Note: the PDK is modified. The flow below ran on IHP SG13G2 with a modified .lib file, in which the cells' delays, pin capacitances and power were randomly rescaled. The results are therefore not those of the original IHP SG13G2. The other PDK files (.lef, .gds, wire RC) are unchanged.

===== src/rtl/name_pkg.sv =====
// Shared definitions for the name-letter stream: sequence length, ASCII
// constants, and the state encodings of both the transmitter and detector.
package name_pkg;

  localparam int NAME_LEN   = 9;
  localparam int NAME_IDX_W = 4;

  localparam logic [7:0] CH_R = 8'h52;
  localparam logic [7:0] CH_I = 8'h49;
  localparam logic [7:0] CH_T = 8'h54;
  localparam logic [7:0] CH_U = 8'h55;
  localparam logic [7:0] CH_S = 8'h53;
  localparam logic [7:0] CH_H = 8'h48;
  localparam logic [7:0] CH_E = 8'h45;

  typedef enum logic [1:0] {
    TX_IDLE,
    TX_SEND,
    TX_GAP,
    TX_FINISH
  } tx_state_e;

  // Detector progress through "RITUSHREE"; one state per matched prefix length.
  typedef enum logic [3:0] {
    DET_IDLE,
    DET_R1,
    DET_I,
    DET_T,
    DET_U,
    DET_S,
    DET_H,
    DET_R2,
    DET_E1,
    DET_E2
  } det_state_e;

endpackage


===== src/rtl/name_char_rom.sv =====
// Combinational character-index to ASCII lookup for "RITUSHREE".
module name_char_rom
  import name_pkg::*;
#(
  parameter logic [7:0] FILL_CHAR = 8'h20
) (
  input  logic [NAME_IDX_W-1:0] idx,
  output logic [7:0]            ch
);

  always_comb begin
    case (idx)
      4'd0:    ch = CH_R;
      4'd1:    ch = CH_I;
      4'd2:    ch = CH_T;
      4'd3:    ch = CH_U;
      4'd4:    ch = CH_S;
      4'd5:    ch = CH_H;
      4'd6:    ch = CH_R;
      4'd7:    ch = CH_E;
      4'd8:    ch = CH_E;
      default: ch = FILL_CHAR;
    endcase
  end

endmodule


===== src/rtl/name_sequence_tx.sv =====
// Transmitter for the name-letter stream: sends "RITUSHREE" rep_count times
// with a fixed idle gap between repetitions, honouring valid/ready backpressure.
module name_sequence_tx
  import name_pkg::*;
#(
  parameter int         CNT_W      = 4,
  parameter int         GAP_CYCLES = 2,
  parameter logic [7:0] FILL_CHAR  = 8'h20
) (
  input  logic                  clk,
  input  logic                  rst,
  input  logic                  start,
  input  logic [CNT_W-1:0]      rep_count,
  input  logic                  abort,
  input  logic                  ready,
  output logic [7:0]            letter,
  output logic                  valid,
  output logic                  busy,
  output logic [NAME_IDX_W-1:0] char_idx,
  output logic                  done
);

  localparam int GAP_W = (GAP_CYCLES > 1) ? $clog2(GAP_CYCLES) : 1;
  localparam logic [NAME_IDX_W-1:0] LAST_IDX = NAME_IDX_W'(NAME_LEN - 1);

  tx_state_e             state_q, state_d;
  logic [NAME_IDX_W-1:0] idx_q, idx_d;
  logic [CNT_W-1:0]      rep_q, rep_d;
  logic [GAP_W-1:0]      gap_q, gap_d;
  logic                  valid_q, valid_d;
  logic                  busy_q, busy_d;
  logic                  done_q, done_d;
  logic [7:0]            letter_q, letter_d;
  logic [7:0]            rom_ch;

  name_char_rom #(.FILL_CHAR(FILL_CHAR)) u_rom (
    .idx (idx_d),
    .ch  (rom_ch)
  );

  // NOTE: every signal gets a default before the case so no path leaves it
  // unassigned; otherwise synthesis infers a latch.
  always_comb begin
    state_d = state_q;
    idx_d   = idx_q;
    rep_d   = rep_q;
    gap_d   = gap_q;
    valid_d = 1'b0;
    done_d  = 1'b0;

    unique case (state_q)
      TX_IDLE: begin
        if (start && !abort) begin
          if (rep_count != '0) begin
            state_d = TX_SEND;
            rep_d   = rep_count;
            idx_d   = '0;
            valid_d = 1'b1;
          end else begin
            state_d = TX_FINISH;
            done_d  = 1'b1;
          end
        end
      end
      TX_SEND: begin
        valid_d = 1'b1;
        if (valid_q && ready) begin
          if (idx_q != LAST_IDX) begin
            idx_d = idx_q + NAME_IDX_W'(1);
          end else begin
            rep_d = rep_q - CNT_W'(1);
            idx_d = '0;
            if (rep_d == '0) begin
              state_d = TX_FINISH;
              valid_d = 1'b0;
              done_d  = 1'b1;
            end else if (GAP_CYCLES > 0) begin
              state_d = TX_GAP;
              valid_d = 1'b0;
              gap_d   = GAP_W'(GAP_CYCLES - 1);
            end
          end
        end
      end
      TX_GAP: begin
        if (gap_q == '0) begin
          state_d = TX_SEND;
          idx_d   = '0;
          valid_d = 1'b1;
        end else begin
          gap_d = gap_q - GAP_W'(1);
        end
      end
      TX_FINISH: begin
        state_d = TX_IDLE;
      end
      default: state_d = TX_IDLE;
    endcase

    // Abort overrides whatever the state logic decided, including a final beat.
    if (abort && state_q != TX_IDLE) begin
      state_d = TX_IDLE;
      idx_d   = '0;
      rep_d   = '0;
      valid_d = 1'b0;
      done_d  = 1'b0;
    end

    busy_d   = (state_d != TX_IDLE);
    letter_d = valid_d ? rom_ch : FILL_CHAR;
  end

  // NOTE: sequential state uses non-blocking assignments so every flop samples
  // the pre-edge values regardless of statement order.
  always_ff @(posedge clk or posedge rst) begin
    if (rst) begin
      state_q  <= TX_IDLE;
      idx_q    <= '0;
      rep_q    <= '0;
      gap_q    <= '0;
      valid_q  <= 1'b0;
      busy_q   <= 1'b0;
      done_q   <= 1'b0;
      letter_q <= FILL_CHAR;
    end else begin
      state_q  <= state_d;
      idx_q    <= idx_d;
      rep_q    <= rep_d;
      gap_q    <= gap_d;
      valid_q  <= valid_d;
      busy_q   <= busy_d;
      done_q   <= done_d;
      letter_q <= letter_d;
    end
  end

  assign letter   = letter_q;
  assign valid    = valid_q;
  assign busy     = busy_q;
  assign char_idx = idx_q;
  assign done     = done_q;

endmodule


===== config.mk =====
export PLATFORM = ihp-sg13g2
export DESIGN_NAME = name_sequence_tx
export DESIGN_NICKNAME = d
export VERILOG_FILES = /design/src/rtl/name_pkg.sv /design/src/rtl/name_char_rom.sv /design/src/rtl/name_sequence_tx.sv
export SDC_FILE = /design/constraint.sdc
export NUM_CORES = 1
export LEC_CHECK = 0
export ABC_CLOCK_PERIOD_IN_PS = 1700
export BUFFER_PORTS_ARGS = -buffer_cell sg13g2_buf_2
export CAP_MARGIN = 20
export CELL_PAD_IN_SITES_DETAIL_PLACEMENT = 1
export CELL_PAD_IN_SITES_GLOBAL_PLACEMENT = 2
export CORE_AREA = 20 20 101 104
export CTS_CLUSTER_SIZE = 7
export DETAILED_ROUTE_END_ITERATION = 6
export DIE_AREA = 0 0 121 124
export LIB_FILES = /design/modified/sg13g2_stdcell_typ_1p20V_25C.lib
export PLACE_DENSITY_LB_ADDON = 0.2
export SETUP_SLACK_MARGIN = 0.1
export SLEW_MARGIN = 20
export SYNTH_ARGS = -nofsm -noshare
export SYNTH_HDL_FRONTEND = slang
export SYNTH_SLANG_ARGS = --single-unit

===== constraint.sdc =====
create_clock -name clk -period 1.7 [get_ports clk]
set_input_delay 0.51 -clock clk [delete_from_list [all_inputs] [get_ports clk]]
set_output_delay 0.51 -clock clk [all_outputs]
set_load 0.02 [all_outputs]

===== ihp-sg13g2_excerpts/config.mk =====
# From ihp-sg13g2/config.mk (excerpt)
# The design's config.mk overrides what is set with ?=.
export DONT_USE_CELLS += \
sg13g2_lgcp_1 \
sg13g2_sighold \
sg13g2_slgcp_1 \
sg13g2_dfrbp_2
export CORE_MARGIN ?= 17.5
export PLACE_DENSITY ?= 0.65
export MIN_ROUTING_LAYER    ?= Metal2
export MAX_ROUTING_LAYER    ?= Metal5

===== ihp-sg13g2_excerpts/tech.lef =====
# From ihp-sg13g2/lef/sg13g2_tech.lef (excerpt)
LAYER Metal2
  TYPE ROUTING ;
  DIRECTION VERTICAL ;
  PITCH 0.48 ;
  WIDTH 0.20 ;
END Metal2
LAYER Metal3
  TYPE ROUTING ;
  DIRECTION HORIZONTAL ;
  PITCH 0.42 ;
  WIDTH 0.20 ;
END Metal3
LAYER Metal4
  TYPE ROUTING ;
  DIRECTION VERTICAL ;
  PITCH 0.48 ;
  WIDTH 0.20 ;
END Metal4
LAYER Metal5
  TYPE ROUTING ;
  DIRECTION HORIZONTAL ;
  PITCH 0.42 ;
  WIDTH 0.20 ;
END Metal5
# From ihp-sg13g2/lef/sg13g2_stdcell.lef (excerpt)
SITE CoreSite
  CLASS CORE ;
  SIZE 0.48 BY 3.78 ;
END CoreSite

===== ihp-sg13g2_excerpts/setRC.tcl =====
# From ihp-sg13g2/setRC.tcl (excerpt)
# Resistance in kohm and capacitance in pF, per um of wire. Final timing uses extracted values instead.
set_layer_rc -layer Metal2 -resistance 2.53519E-03 -capacitance 1.69121E-04
set_layer_rc -layer Metal3 -resistance 1.54329E-03 -capacitance 1.82832E-04
set_layer_rc -layer Metal4 -resistance 6.31424E-04 -capacitance 1.66454E-04
set_layer_rc -layer Metal5 -resistance 6.84051E-04 -capacitance 8.57431E-05
set_wire_rc -signal -resistance 2.07259E-03 -capacitance 1.73072E-04
set_wire_rc -clock -resistance 2.48603E-03 -capacitance 1.44812E-04

===== ihp-sg13g2_excerpts/modified/cells.lib =====
/* modified .lib: these are not the original PDK's values */
/* An excerpt, not the whole library; the values are the modified ones that the flow read. Cells:
   for some kinds of gate, the type with the most total area after synthesis (run 1). It also covers
   part of the worst setup path after layout (run 1). Delay tables are given for some arcs of that
   path, cut to the rows and columns near its slews and loads. Where several tables fit an arc's
   edges, the slowest sets its delay; tables that set no delay on this path are left out. Further
   tables are examples, with their first few index points only. Other cells, attributes and tables
   are omitted. */
/* /design/modified/sg13g2_stdcell_typ_1p20V_25C.lib (modified) */
library (sg13g2_stdcell_typ_1p20V_25C) {
  delay_model : table_lookup;
  capacitive_load_unit (1,pf);
  leakage_power_unit : "1pW";
  time_unit : "1ns";
  voltage_unit : "1V";
  nom_voltage : 1.2;
  power_lut_template (POWER_7x7ds1) {
    variable_1 : input_transition_time;
    variable_2 : total_output_net_capacitance;
  }
  lu_table_template (TIMING_DELAY_7x7ds1) {
    variable_1 : input_net_transition;
    variable_2 : total_output_net_capacitance;
  }
  power_lut_template (passive_POWER_7x1ds1) {
    variable_1 : input_transition_time;
  }
  cell (sg13g2_a21oi_1) {
    area : 9.072;
    cell_leakage_power : 238.112;
    pin (Y) {
      direction : "output";
      function : "!((A1*A2)+B1)";
      internal_power () {
        related_pin : "B1";
        rise_power (POWER_7x7ds1) {
          index_1 ("0.0186, 0.0966");
          index_2 ("0.001, 0.0234");
          values ( \
            "0.00211659, 0.00253889", \
            "0.00206049, 0.00230401" \
          );
        }
      }
    }
    pin (A1) {
      direction : "input";
      capacitance : 0.00397837;
    }
    pin (A2) {
      direction : "input";
      capacitance : 0.00402533;
    }
    pin (B1) {
      direction : "input";
      capacitance : 0.00379934;
    }
  }
  cell (sg13g2_a221oi_1) {
    area : 14.5152;
    pin (Y) {
      direction : "output";
      function : "!((A1*A2)+(B1*B2)+C1)";
      timing () {
        related_pin : "A2";
        timing_sense : negative_unate;
        timing_type : combinational;
        when : "(A1 * !B1 * !B2 * !C1)";
        cell_fall (TIMING_DELAY_7x7ds1) {
          index_1 ("0.0186, 0.0966");
          index_2 ("0.001, 0.0234");
          values ( \
            "0.0540985, 0.152209", \
            "0.0866255, 0.188808" \
          );
        }
      }
    }
    pin (A1) {
      direction : "input";
      capacitance : 0.00391585;
    }
    pin (A2) {
      direction : "input";
      capacitance : 0.00396326;
    }
    pin (B1) {
      direction : "input";
      capacitance : 0.00386038;
    }
    pin (B2) {
      direction : "input";
      capacitance : 0.00398718;
    }
    pin (C1) {
      direction : "input";
      capacitance : 0.00376979;
    }
  }
  cell (sg13g2_and4_1) {
    area : 14.5152;
    cell_leakage_power : 191.405;
    pin (X) {
      direction : "output";
      function : "(A*B*C*D)";
      timing () {
        related_pin : "A";
        timing_sense : positive_unate;
        timing_type : combinational;
        cell_rise (TIMING_DELAY_7x7ds1) {
          index_1 ("0.0186, 0.0966, 0.174");
          index_2 ("0.001, 0.0234, 0.039");
          values ( \
            "0.0750968, 0.129789, 0.159864", \
            "0.0949476, 0.150093, 0.180114", \
            "0.11116, 0.166911, 0.197132" \
          );
        }
      }
    }
    pin (A) {
      direction : "input";
      capacitance : 0.00232237;
    }
    pin (B) {
      direction : "input";
      capacitance : 0.00244587;
    }
    pin (C) {
      direction : "input";
      capacitance : 0.00244137;
    }
    pin (D) {
      direction : "input";
      capacitance : 0.00244917;
    }
  }
  cell (sg13g2_buf_2) {
    area : 9.072;
    pin (X) {
      direction : "output";
      function : "A";
      timing () {
        related_pin : "A";
        timing_sense : positive_unate;
        timing_type : combinational;
        cell_fall (TIMING_DELAY_7x7ds1) {
          index_1 ("0.0186, 0.0966, 0.174");
          index_2 ("0.001, 0.0468, 0.078");
          values ( \
            "0.052501, 0.105408, 0.135627", \
            "0.0837027, 0.137728, 0.16802", \
            "0.104217, 0.15988, 0.190303" \
          );
        }
      }
    }
    pin (A) {
      direction : "input";
      capacitance : 0.003536;
    }
  }
  cell (sg13g2_buf_4) {
    area : 14.5152;
    cell_leakage_power : 401.451;
    pin (X) {
      direction : "output";
      function : "A";
    }
    pin (A) {
      direction : "input";
      capacitance : 0.0049979;
    }
  }
  cell (sg13g2_dfrbpq_1) {
    area : 48.9888;
    cell_leakage_power : 627.935;
    pin (Q) {
      direction : "output";
      function : "IQ";
      timing () {
        related_pin : "CLK";
        timing_sense : non_unate;
        timing_type : rising_edge;
        cell_rise (TIMING_DELAY_7x7ds1) {
          index_1 ("0.0186, 0.0966, 0.174");
          index_2 ("0.001, 0.0234, 0.039");
          values ( \
            "0.0969134, 0.137365, 0.164221", \
            "0.120207, 0.161015, 0.187943", \
            "0.136122, 0.176855, 0.203776" \
          );
        }
      }
    }
    pin (CLK) {
      direction : "input";
      capacitance : 0.00290816;
      internal_power () {
        rise_power (passive_POWER_7x1ds1) {
          index_1 ("0.0186, 0.0966, 0.174");
          values ( \
            "0.0110468, 0.0106605, 0.0106869" \
          );
        }
      }
    }
    pin (D) {
      direction : "input";
      capacitance : 0.0014906;
    }
    pin (RESET_B) {
      direction : "input";
      capacitance : 0.00534099;
    }
    ff (IQ,IQN) {
      clear : "RESET_B'";
      clocked_on : "CLK";
      next_state : "D";
    }
  }
  cell (sg13g2_inv_1) {
    area : 5.4432;
    cell_leakage_power : 64.2633;
    pin (Y) {
      direction : "output";
      function : "!(A)";
      timing () {
        related_pin : "A";
        timing_sense : negative_unate;
        timing_type : combinational;
        cell_rise (TIMING_DELAY_7x7ds1) {
          index_1 ("0.0186, 0.0966, 0.174");
          index_2 ("0.001, 0.0234, 0.039");
          values ( \
            "0.0220042, 0.0908397, 0.137107", \
            "0.0426217, 0.136296, 0.184406", \
            "0.0529215, 0.172302, 0.226024" \
          );
        }
      }
    }
    pin (A) {
      direction : "input";
      capacitance : 0.00309685;
    }
  }
  cell (sg13g2_nand2b_1) {
    area : 9.072;
    cell_leakage_power : 189.068;
    pin (Y) {
      direction : "output";
      function : "!(!A_N*B)";
    }
    pin (A_N) {
      direction : "input";
      capacitance : 0.00235429;
    }
    pin (B) {
      direction : "input";
      capacitance : 0.00317664;
    }
  }
  cell (sg13g2_nand3_1) {
    area : 9.072;
    pin (Y) {
      direction : "output";
      function : "!(A*B*C)";
      timing () {
        related_pin : "A";
        timing_sense : negative_unate;
        timing_type : combinational;
        cell_rise (TIMING_DELAY_7x7ds1) {
          index_1 ("0.0186, 0.0966");
          index_2 ("0.001, 0.0234");
          values ( \
            "0.0256186, 0.0893872", \
            "0.0492942, 0.132368" \
          );
        }
      }
    }
    pin (A) {
      direction : "input";
      capacitance : 0.00302376;
    }
    pin (B) {
      direction : "input";
      capacitance : 0.00315996;
    }
    pin (C) {
      direction : "input";
      capacitance : 0.00312813;
    }
  }
  cell (sg13g2_nor2_1) {
    area : 7.2576;
    cell_leakage_power : 85.4112;
    pin (Y) {
      direction : "output";
      function : "!(A+B)";
      timing () {
        related_pin : "A";
        timing_sense : negative_unate;
        timing_type : combinational;
        cell_rise (TIMING_DELAY_7x7ds1) {
          index_1 ("0.0186, 0.0966");
          index_2 ("0.001, 0.0234, 0.039");
          values ( \
            "0.0310414, 0.127959, 0.194395", \
            "0.0485518, 0.15099, 0.21765" \
          );
        }
      }
    }
    pin (A) {
      direction : "input";
      capacitance : 0.00407451;
    }
    pin (B) {
      direction : "input";
      capacitance : 0.00391154;
    }
  }
  cell (sg13g2_o21ai_1) {
    area : 9.072;
    cell_leakage_power : 216.554;
    pin (Y) {
      direction : "output";
      function : "!((A1+A2)*B1)";
      timing () {
        related_pin : "A1";
        timing_sense : negative_unate;
        timing_type : combinational;
        cell_rise (TIMING_DELAY_7x7ds1) {
          index_1 ("0.0186, 0.0966, 0.174");
          index_2 ("0.001, 0.0234");
          values ( \
            "0.0574837, 0.192319", \
            "0.0819995, 0.220188", \
            "0.0979402, 0.244038" \
          );
        }
      }
      internal_power () {
        related_pin : "B1";
        rise_power (POWER_7x7ds1) {
          index_1 ("0.0186, 0.0966, 0.174");
          index_2 ("0.001, 0.0234");
          values ( \
            "0.00189875, 0.00247455", \
            "0.0017268, 0.00220992", \
            "0.00189305, 0.00204774" \
          );
        }
      }
    }
    pin (A1) {
      direction : "input";
      capacitance : 0.00495618;
    }
    pin (A2) {
      direction : "input";
      capacitance : 0.00491068;
    }
    pin (B1) {
      direction : "input";
      capacitance : 0.00471816;
    }
  }
  cell (sg13g2_or4_1) {
    area : 14.5152;
    cell_leakage_power : 248.218;
    pin (X) {
      direction : "output";
      function : "(A+B+C+D)";
      timing () {
        related_pin : "A";
        timing_sense : positive_unate;
        timing_type : combinational;
        cell_fall (TIMING_DELAY_7x7ds1) {
          index_1 ("0.0186, 0.0966");
          index_2 ("0.001, 0.0234");
          values ( \
            "0.184462, 0.270559", \
            "0.210385, 0.296461" \
          );
        }
      }
    }
    pin (A) {
      direction : "input";
      capacitance : 0.00351948;
    }
    pin (B) {
      direction : "input";
      capacitance : 0.00339612;
    }
    pin (C) {
      direction : "input";
      capacitance : 0.00335157;
    }
    pin (D) {
      direction : "input";
      capacitance : 0.00323991;
    }
  }
  cell (sg13g2_tielo) {
    area : 7.2576;
    cell_leakage_power : 104.705;
    pin (L_LO) {
      direction : "output";
      function : "0";
    }
  }
}

(results with the modified .lib)
# After elaboration in Yosys (flattened, before gate mapping)
# Memory sizes are Yosys's and may differ from the RTL's.
# Index checks and enable logic that the tools add are counted.
# totals
inputBits	9
elab_cells	77
out_inout_bits	15
memories	1
regBits	22
mem_bits_ro	112
# classes
eq_ne	11
n_mux	41
addsub	3
n_reduce_logical	13
# memory_table
memory	words	width	read_ports	rd_clocked_by_memory_dff	write_ports	line	rtl
(name not given)	16	7	1	0	0	name_char_rom.sv:12	case (idx)
# ops
operator	count
$mux 4	11
$mux 1	17
$mux 2	6
$ne 3x3->1 const B	4
$pmux 4 s3	1
$mux 8	1
$pmux 2 s4	1
$pmux 4 s2	1
$ne 2x2->1 const B	3
$reduce_bool 2->1	3
$reduce_and 5->1	1
$add 4x1->4 const B	1
$eq 2x2->1 const B	2
$logic_not 4->1	1
$ne 4x4->1 const B	1
$pmux 1 s2	2
$reduce_and 4->1	1
$reduce_bool 4->1	1
$sub 4x1->4 const B	1
$logic_and 1x1->1	3
$pmux 1 s3	1
$reduce_bool 3->1	1
$eq 2x1->1 const B	1
$logic_not 2->1	1
other kinds (2)	2

# Logic depth before layout (Yosys ltp)
# Gate-level depths: netlist (run 1).
# depth
ltp_word	8
ltp_mapped	8
depth_no_buf	7

# Cells and area by module
# Synthesis (run 1) repeated with hierarchy kept, for this count alone.
# hier_totals
hier_cells	148
area_unflattened_um2	2224.3
# modules_own_cells
mod	seq_area_each_um2	cells_each	area_each_um2	n_inst
name_sequence_tx	1077.8	130	2062.8	1
name_char_rom	0.0	18	161.5	1

# Worst setup path before layout (run 1)
# No wires, ideal clock.
# synth_timing
path_kind	in2reg
from	input rep_count[2]
to	register letter_q[0], in the netlist letter[0]
setup_slack_ns	0.293
arrival_ns	1.324
t_required_ns	1.617
path_buffers	0
stages	6
setup_ns	0.083
cell_sequence	or4_1 > nand3_1 > nand2_2 > a221oi_1 > a21o_1 > a221oi_1
# synth_between
elab_chain_len	7
elab_cells_between_ends	11
classes_between	mux (9); reduce/logical (1); memory (1)
# synth_lines
element	line	rtl
start: declaration	name_sequence_tx.sv:13	input logic [CNT_W-1:0] rep_count,
$reduce_bool 4->1	name_sequence_tx.sv:54	if (rep_count != '0) begin
$mux 4	name_sequence_tx.sv:54	
$mux 4	name_sequence_tx.sv:53	if (start && !abort) begin
$pmux 4 s3	name_sequence_tx.sv:51	unique case (state_q)
$mux 4	name_sequence_tx.sv:101	if (abort && state_q != TX_IDLE) begin
via idx_d[0]	name_sequence_tx.sv:27	logic [NAME_IDX_W-1:0] idx_q, idx_d;
$mem_v2 16x7	-	
$mux 8	name_sequence_tx.sv:110	letter_d = valid_d ? rom_ch : FILL_CHAR;
via letter_d[0]	name_sequence_tx.sv:33	logic [7:0] letter_q, letter_d;
end signal: assignment	name_sequence_tx.sv:133	letter_q <= letter_d;
end: declaration	name_sequence_tx.sv:33	
# The timed path passes the listed nets, and every way through them passes these cells.
# A chain may end at the register's enable or synchronous reset.

# Worst setup path in the final report (run 1)
# Ends and elaborated chain as after synthesis.

# The excerpt's cells in the synthesized netlist (run 1)
# synth_cell_usage
cell	count	area_um2
dfrbpq_1	21	1028.8
o21ai_1	15	136.1
a21oi_1	11	99.8
nor2_1	12	87.1
nand2b_1	8	72.6
inv_1	11	59.9
or4_1	4	58.1
a221oi_1	3	43.5
and4_1	2	29.0
buf_4	2	29.0
nand3_1	3	27.2
buf_2	1	9.1
tielo	1	7.3
other types (18)	55	569.6
total	149	2257.0

# Slew, load and delay along the final worst setup path (run 1)
# With extracted wires. A load is pins plus wire; the timer also models wire resistance, so a delay can differ from the table's value at that load.
# layout_launch
path_kind	in2reg
input_arrival_ns	0.5100
# layout_path_arcs
cell	pins	edges	wire_delay_in_ns	in_slew_ns	fanout	load_pF	cell_delay_ns	out_arrival_ns
buf_2	A -> X	fall -> fall	0.0000	0.0001	2	0.0116	0.0572	0.5672
or4_1	A -> X	fall -> fall	0.0001	0.0253	4	0.0169	0.2477	0.8150
nand3_1	A -> Y	fall -> rise	0.0002	0.0873	2	0.0146	0.0953	0.9105
nand2_2	B -> Y	rise -> fall	0.0002	0.0806	3	0.0156	0.0875	0.9983
a221oi_1	C1 -> Y	fall -> rise	0.0001	0.0655	6	0.0292	0.2838	1.2822
a21o_1	A2 -> X	rise -> rise	0.0008	0.4074	1	0.0053	0.2024	1.4853
a221oi_1	A2 -> Y	rise -> fall	0.0000	0.0426	1	0.0030	0.0732	1.5585
# layout_capture
arrival_ns	1.5585
t_required_ns	1.7869
setup_slack_ns	0.2284

(results with the modified .lib)
==> metrics, run 1 <==
Filler cells roughly 470; total CTS buffers 5; crit path max-delay cell type a221oi_1; die area around 15000 µm²; Routed Antenna Nets 0; Buf+Inv Stages, Crit Path 1; final wirelength slightly above 5 mm; Area growth syn-to-layout 13.9%; post-route clock period utilization 0.866; worst hold slack between 200 and 250 ps; Synth Warn # 1; synth top area cells dfrbpq_1 (46%), o21ai_1 (6.0%), a21oi_1 (4.4%), nor2_1 (3.9%), nand2b_1 (3.2%); slew margin rel. 0.838; Post-CTS Hold Buffers 0; largest net degree at the start of global routing 9; vias per cell ~6.5; Final Non-Filler Cells between 150 and 200; detailed-routed wire length on Metal3 between 2 and 2.5 mm; Post-CTS Setup Bufs 0; Power Density roughly 490 nW/µm²; Total Power 1.25 mW; CP top delay family compound AO/OA/AOI/OAI gates; Horiz. Die Dim about 120 µm; sequential cell area fraction in the yosys report 0.456; status finished clean; Worst-Skew Late Latency roughly 170 ps; IO Port Bufs 22; Peak Freq 0.680 GHz; CP Cell Sequence buf_2 -> or4_1 -> nand3_1 -> nand2_2 -> a221oi_1 -> a21o_1 -> a221oi_1; leading area contributor after synthesis dfrbpq_1; final setup TNS 0 ps; initial core utilization 0.353; Critical Path RT between 1500 and 2000 ps; multi-input logic area about 1100 µm²; post_cts resized 0; CTS tree built; drt wl/cell between 20 and 30 µm; setup violators final 0; Metal4 WL roughly 84 µm; Peak VDD IR 2400 µV; initial antenna violation count 0; final setup skew about 6.5 ps; global placement routability congestion approximately 0.5; H-tree Lvls 2; hold violation count in the final report 0; Die H approximately 120 µm; Top Metal Used Metal4; grt total ovfl 0; Reg clk slew, reported paths about 40 ps; share of cells above drive strength 1 0.185; register area just over 1000 µm²; Via Count ~1.2k; Ant. Diodes 0; critical path launch point type input pin; share of the synthesized area in the top cell type 0.456; total track usage 0.0482; CP most frequent cell a221oi_1; CTS max path bufs 2; CTS Sinks 21; Worst path max stage delay ~280 ps; worst hold path class reg -> reg; Post-synth top flop dfrbpq_1; core footprint between 6000 and 7000 µm²; clock root cell buf_4; max_cap viols 0; DR pass1 iterations 4; max-fanout violation count 0; max-slew violation count 0; # nets final between 150 and 200; initial drt markers 75; #FFs+latches synth 21; first-pass GRT wire length just under 8 mm; DRC Markers 0; Slew @ Worst Pin a little over 400 ps; CP Data Arrival Time approximately 1600 ps; tap cells 0; CP Capture Type flip-flop; Lkg Pwr roughly 400 nW; critical path type in -> reg; row cnt 21; I/O pins 24; maximum fanout along the worst path 6; Cells after DPL around 180; Syn Nets around 160; Avg Inst Size Synth between 15 and 20 µm²; Post-Synthesis Cells approximately 150; unrepaired setup endpoints after global routing false; Metal2 WL 2.66 mm; Distinct cells, synth 31; DP HPWL 4.04 mm; Final Util 0.402; mapped cell area ~2300 µm²; number of global-route vias before repair 1230; crit path time final between 1000 and 1500 ps
[per-stage QoR]
step / setup WS (ps) / cell area [µm²]
final: 228 / 2570
after global routing: 149 / 2570
after CTS: 218 / 2570
after detailed placement: 44.5 / 2480
after global placement: 34.0 / 2480
after floorplan: 293 / 2260
[state kept, by name (all words and copies together), names as in the netlist]
register and count:
busy 1, char_idx 4, done 1, gap_q 1
letter 7, rep_q 4, state_q 2, valid 1
[layout make-up]
type | count | area share
tie cells | 1 | 0.00282
inverters | 11 | 0.0233
flip-flops and latches | 21 | 0.400
clock buffers | 8 | 0.0367
repair buffers | 31 | 0.103
multi-input cells | 112 | 0.434
[synthesized netlist by cell type, types with 3 or more instances]
cell and n:
a21oi_1 11, a22oi_1 4, or4_1 4, nor3_1 7
nand2_1 9, or2_1 4, nor2b_1 3, nand3_1 3
dfrbpq_1 21, a221oi_1 3, and2_1 3, a21o_1 4
nor2_1 12, nand4_1 4, nand2b_1 8, inv_1 11
o21ai_1 15, nor4_1 3
[cells by family after synthesis]
group | after synthesis | share of synthesized area
AO/OA/AOI/OAI | 37 | 0.166
buffers and inverters | 15 | 0.0466
flip-flops | 21 | 0.456
other | 1 | 0.00322
AND/OR/NAND/NOR | 75 | 0.329
[power breakdown]
part	internal (mW)	switching [mW]
logic	0.0780	0.131
clock network	0.129	0.130
registers	0.744	0.0366
total	0.951	0.297
[metal layers]
| metal | vias to the layer above | GRT usage |
|---|---|---|
| Metal4 | 0 | 0 |
| Metal1 | 617 | - |
| Metal3 | 11 | 0.0810 |
| Metal5 | - | 0 |
| Metal2 | 561 | 0.115 |
[cells in the final DEF, fill, tap and decap left out, drive strengths merged]
cell type and count:
nor2 12, a21o 4, a22oi 4, nor3 7, and3 2, and4 2, nand3 3, and2 3
a221oi 3, nor2b 4, or2 5, a21oi 11, buf 39, nand2b 10, tielo 1, o21ai 15
or4 4, nor4 4, or3 2, nand3b 2, dfrbpq 21, nand4 4, nand2 11, inv 11
[tightest hold or removal path, stage by stage (launching register included)]
cell and delay [ps]:
dfrbpq_1 120, o21ai_1 40, o21ai_1 40
[final timing paths]
check                                     start              endpoint  slack (ps)  cells past startpoint
hold reg to reg               gap_q$_DFFE_PP0P_     gap_q$_DFFE_PP0P_         220                      2
hold / removal                gap_q$_DFFE_PP0P_     gap_q$_DFFE_PP0P_         220                      2
max in group asynchronous                   rst  state_q[0]$_DFF_PP0_         810                      3
min in group asynchronous                   rst  rep_q[1]$_DFFE_PP0P_         620                      2
setup reg to reg           state_q[1]$_DFF_PP0_   letter[0]$_DFF_PP0_         350                      6
setup / recovery                   rep_count[2]   letter[0]$_DFF_PP0_         230                      7
(Power assumes the default switching activity.)
==> run 2, diff against run 1 <==
--- a/config.mk
+++ b/config.mk
@@ -10,10 +10,10 @@
 export CAP_MARGIN = 20
 export CELL_PAD_IN_SITES_DETAIL_PLACEMENT = 1
 export CELL_PAD_IN_SITES_GLOBAL_PLACEMENT = 2
-export CORE_AREA = 20 20 101 104
+export CORE_AREA = 18 18 99 102
 export CTS_CLUSTER_SIZE = 7
 export DETAILED_ROUTE_END_ITERATION = 6
-export DIE_AREA = 0 0 121 124
+export DIE_AREA = 0 0 117 120
 export LIB_FILES = /design/modified/sg13g2_stdcell_typ_1p20V_25C.lib
 export PLACE_DENSITY_LB_ADDON = 0.2
 export SETUP_SLACK_MARGIN = 0.1
(results with the modified .lib)
==> run 2 against run 1 <==
  * Highest routed layer unchanged
  * Non-clock buffer count did not move
  * Via count is 2.8% higher
  * Combinational power about the same
  * Global-route usage rose by 0.47 points
  * Sequential share of layout area is essentially flat
  * Flip-flop and latch count unchanged
  * Critical endpoint unchanged
==> metrics, run 2 (synthesis gave the netlist of run 1 again) <==
status finished clean; Largest register FFs 7; Final Non-Filler Cells 184; total track usage 0.0529; tap cells 0; Buf+Inv Stages, Crit Path 1; largest net degree at the start of global routing 9; worst hold start gap_q$_DFFE_PP0P_; number of global-route vias before repair between 1k and 1.5k; maximum fanout along the worst path 6; Filler cells about 470; Via Count 1222; CP Capture Type flip-flop; Die H 120 µm; core footprint roughly 6400 µm²; total CTS buffers 5; vias per cell 6.64; Peak Freq between 0.6 and 0.7 GHz; commonest non-fill, non-tap cell in the layout buf_2; global placement routability congestion ~0.48; final setup TNS 0 ps; crit path time final 1500 ps; DP HPWL slightly below 4 mm; internal reg-to-reg setup slack ~340 ps; Critical Path RT roughly 1800 ps; Total Power approximately 1.2 mW; share of cells above drive strength 1 0.190; IO Port Bufs 22; drt wl/cell 27.4 µm; hold violation count in the final report 0; Ant. Diodes 0; Worst-Skew Late Latency ~170 ps; reg-to-reg endpoint letter[0]$_DFF_PP0_; H-tree Lvls 2; setup violators final 0; I/O pins 24; Power Density 484 nW/µm²; CTS Sinks 21; crit path max-delay cell type a221oi_1; CTS max path bufs 2; unrepaired setup endpoints after global routing false; max-slew violation count 0; R2R Path Start state_q[1]$_DFF_PP0_; Final WS setup approximately 200 ps; cell area after layout 2570 µm²; Lkg Pwr between 400 and 500 nW; placed cell area approximately 2500 µm²; CP Cell Sequence buf_2 -> or4_1 -> nand3_1 -> nand2_2 -> a221oi_1 -> a21o_1 -> a221oi_1; Worst path max stage delay 300 ps; final setup skew just under 6 ps; CP Data Arrival Time between 1500 and 2000 ps; DRC Markers 0; # nets final about 190; post-route clock period utilization 0.883; Post-CTS Hold Buffers 0; multi-input logic area around 1100 µm²; Routed Antenna Nets 0; register area about 1000 µm²; row cnt 21; grt total ovfl 0; initial core utilization 0.353; WHS Endpoint gap_q$_DFFE_PP0P_; most frequent cells in the layout buf_2 (23), dfrbpq_1 (21), o21ai_1 (15), nor2_1 (12); Reg clk slew, reported paths roughly 40 ps; worst hold path class reg -> reg; critical path type in -> reg; clock root cell buf_4; initial drt markers 84; hold path cells 2; Peak VDD IR ~2600 µV; Area growth syn-to-layout 14.0%; DR pass1 iterations 4; worst reg2reg path depth 5; max_cap viols 0; slew margin rel. 0.827; post_cts resized 0; CP most frequent cell a221oi_1; die area 14000 µm²; Cells after DPL ~180; critical path launch point type input pin; initial antenna violation count 0; Horiz. Die Dim roughly 120 µm; Setup Slack @ Placement ~31 ps; CTS tree built; Post-CTS Setup Bufs 0; Slew @ Worst Pin 433 ps; max-fanout violation count 0; first-pass GRT wire length about 8.2 mm; final wirelength about 5.0 mm; CP top delay family compound AO/OA/AOI/OAI gates
[run 2: cell count changes in the layout (fill, tap and decap cells not counted)]
| cell | delta |
|---|---|
| buf_2 | +1 |
| buf_1 | -1 |
[run 2: worst min-delay path, delay by kind of cell, from the launching register on]
kind            cells  cell delay, ps
flops               1             120
compound gates      2              80
[run 2: worst max path at each step]
stage,cells past startpoint,start,slack (ps),to
after floorplan,6,rep_count[2],290,letter[0]$_DFF_PP0_
after global placement,6,ready,80,letter[0]$_DFF_PP0_
after detailed placement,7,rep_count[2],30,letter[0]$_DFF_PP0_
after CTS,7,rep_count[2],210,letter[0]$_DFF_PP0_
after global routing,6,ready,130,letter[0]$_DFF_PP0_
final,7,rep_count[2],200,letter[0]$_DFF_PP0_
[run 2: routing by layer]
metal,routed length [µm],track usage
Metal2,2650,0.136
Metal3,2310,0.0830
Metal4,73,0
Metal5,0,0
[run 2: layout make-up]
| type | count | area share |
|---|---|---|
| tie cells | 1 | 0.00282 |
| clock buffers | 8 | 0.0367 |
| flip-flops and latches | 21 | 0.400 |
| repair buffers | 31 | 0.104 |
| inverters | 11 | 0.0233 |
| multi-input cells | 112 | 0.434 |
[run 2: power breakdown]
part	internal, mW	total [mW]	switching (mW)
Clock	0.128	0.256	0.127
Sequential	0.745	0.780	0.0352
Combinational	0.0781	0.209	0.131
Total	0.951	1.24	0.293
[run 2: through the flow]
step                utilization  hold WS [ps]
finish                    0.402           219
global route              0.402           230
CTS                       0.402           221
detailed placement        0.387           213
global placement          0.387           208
floorplan                     -           195
==> run 3, diff against run 2 <==
--- a/config.mk
+++ b/config.mk
@@ -5,7 +5,7 @@
 export SDC_FILE = /design/constraint.sdc
 export NUM_CORES = 1
 export LEC_CHECK = 0
-export ABC_CLOCK_PERIOD_IN_PS = 1700
+export ABC_CLOCK_PERIOD_IN_PS = 1620
 export BUFFER_PORTS_ARGS = -buffer_cell sg13g2_buf_2
 export CAP_MARGIN = 20
 export CELL_PAD_IN_SITES_DETAIL_PLACEMENT = 1
==> constraint.sdc (replaced) <==
create_clock -name clk -period 1.62 [get_ports clk]
set_input_delay 0.486 -clock clk [delete_from_list [all_inputs] [get_ports clk]]
set_output_delay 0.486 -clock clk [all_outputs]
set_load 0.02 [all_outputs]
(results with the modified .lib)
==> run 3 against run 2 <==
  * Clock power is 6% higher
  * Register-to-register slack better by 80 ps
  * Routed wire length is 0.32% higher
  * Hold slack better by 0.75 ps
  * Combinational power is 6% higher
==> metrics, run 3 (synthesis gave the netlist of run 1 again) <==
status finished clean; Largest register FFs 7; die area between 10000 and 15000 µm²; total CTS buffers 5; global placement routability congestion around 0.47; crit path max-delay cell type or4_1; cell internal pwr around 1.0 mW; critical path launch point type input pin; IO Port Bufs 22; Filler cells ~470; tap cells 0; CTS max path bufs 2; hold violation count in the final report 0; CTS Sinks 21; max-fanout violation count 0; worst hold path class reg -> reg; Peak VDD IR 2910 µV; final setup skew approximately 6.7 ps; DR pass1 iterations 4; Metal2 WL ~2.7 mm; Horiz. Die Dim 117 µm; Net Sw Frac 0.237; H-tree Lvls 2; CP most frequent cell a221oi_1; Final Util 0.404; worst hold start gap_q$_DFFE_PP0P_; worst reg2reg path depth 8; Post-CTS Setup Bufs 0; initial drt markers 54; DP HPWL 3.96 mm; final wirelength approximately 5.0 mm; post-route clock period utilization 0.845; Routed Antenna Nets 0; share of cells above drive strength 1 0.183; vias per cell 6.49; internal reg-to-reg setup slack between 400 and 500 ps; I/O pins 24; final setup TNS 0 ps; hold path cells 2; cell area after layout around 2600 µm²; grt total ovfl 0; Total Power 1.31 mW; Lkg Pwr 401 nW; max_cap viols 0; Area growth syn-to-layout 14.5%; Sequential Power Share 0.625; CP Data Arrival Time 1450 ps; DRC Markers 0; largest net degree at the start of global routing 9; unrepaired setup endpoints after global routing false; Via Count approximately 1.2k; Metal4 WL 42 µm; initial antenna violation count 0; crit path time final 1370 ps; Post-CTS Hold Buffers 0; maximum fanout along the worst path 6; Worst path max stage delay ~260 ps; Power Density ~500 nW/µm²; core footprint around 6400 µm²; clock root cell buf_4; max-slew violation count 0; WHS Endpoint gap_q$_DFFE_PP0P_; Ant. Diodes 0; Worst-Skew Late Latency around 170 ps; setup violators final 0; commonest non-fill, non-tap cell in the layout buf_2; most frequent cells in the layout buf_2 (22), dfrbpq_1 (21), o21ai_1 (15), buf_1 (14), nor2_1 (12); CP Capture Type flip-flop; reg-to-reg endpoint letter[2]$_DFF_PP0_; post_cts resized 0; initial core utilization 0.353; number of global-route vias before repair 1299; drt wl/cell roughly 27 µm; Critical Path RT around 1700 ps; first-pass GRT wire length between 8 and 9 mm; Slew @ Worst Pin ~210 ps; slew margin rel. 0.916; row cnt 21; placed cell area 2490 µm²; Peak Freq between 0.7 and 0.8 GHz; detailed-routed wire length on Metal3 about 2.3 mm; CP Cell Sequence buf_2 -> or4_1 -> nand3_1 -> nand2_2 -> a221oi_1 -> buf_1 -> a21o_1 -> a221oi_1; Clk pwr share 0.207; Reg clk slew, reported paths approximately 40 ps; Die H 120 µm; R2R Path Start state_q[1]$_DFF_PP0_; critical path type in -> reg; # nets final 194; CTS tree built; total track usage 0.0529; Comb power frac 0.169; switching pwr around 0.31 mW
-- run 3: worst max-delay path, delay by kind of cell --
family / cells / cell delay [ps]
compound gates: 3 / 300
buf+inv: 2 / 200
simple gates: 3 / 450
-- run 3: routing by layer --
layer	share of wire	GRT usage	vias to the layer above
Metal1	-	-	618
Metal3	0.46	0.0840	12
Metal5	0	0	-
Metal2	0.53	0.134	577
Metal4	0.0083	0.000349	0
-- run 3: per-stage QoR --
| step | worst slack, ps | cells | hold slack [ps] |
|---|---|---|---|
| finish | 252 | 186 | 220 |
| global route | 145 | 186 | 234 |
| CTS | 253 | 186 | 218 |
| detailed placement | 77.5 | 178 | 209 |
| floorplan | 237 | 149 | 195 |
| global placement | 85.1 | 178 | 210 |
-- run 3: final cells by class --
| cell class | count | area [µm²] | area share |
|---|---|---|---|
| sequential | 21 | 1030 | 0.398 |
| timing repair buffer | 33 | 279 | 0.108 |
| inverter | 11 | 59.9 | 0.0232 |
| multi-input combinational | 112 | 1120 | 0.432 |
| clock buffer | 8 | 94.3 | 0.0365 |
| tie | 1 | 7.26 | 0.00281 |
-- run 3: power groups by stage --
stage / logic, mW / clock network [mW] / registers (mW)
after floorplan: 0.136 / 0 / 0.835
after global placement: 0.220 / 0 / 0.825
after detailed placement: 0.222 / 0 / 0.826
after CTS: 0.224 / 0.279 / 0.817
after global routing: 0.247 / 0.297 / 0.822
final: 0.221 / 0.271 / 0.818
-- run 3: worst max path at each step --
stage | from | end | slack (ps) | depth (start not counted)
after global routing | rep_count[2] | letter[0]$_DFF_PP0_ | 140 | 8
after detailed placement | rep_count[2] | letter[0]$_DFF_PP0_ | 80 | 8
after CTS | rep_count[2] | letter[0]$_DFF_PP0_ | 250 | 8
after floorplan | rep_count[2] | letter[0]$_DFF_PP0_ | 240 | 6
final | rep_count[2] | letter[0]$_DFF_PP0_ | 250 | 8
after global placement | rep_count[2] | letter[0]$_DFF_PP0_ | 90 | 8
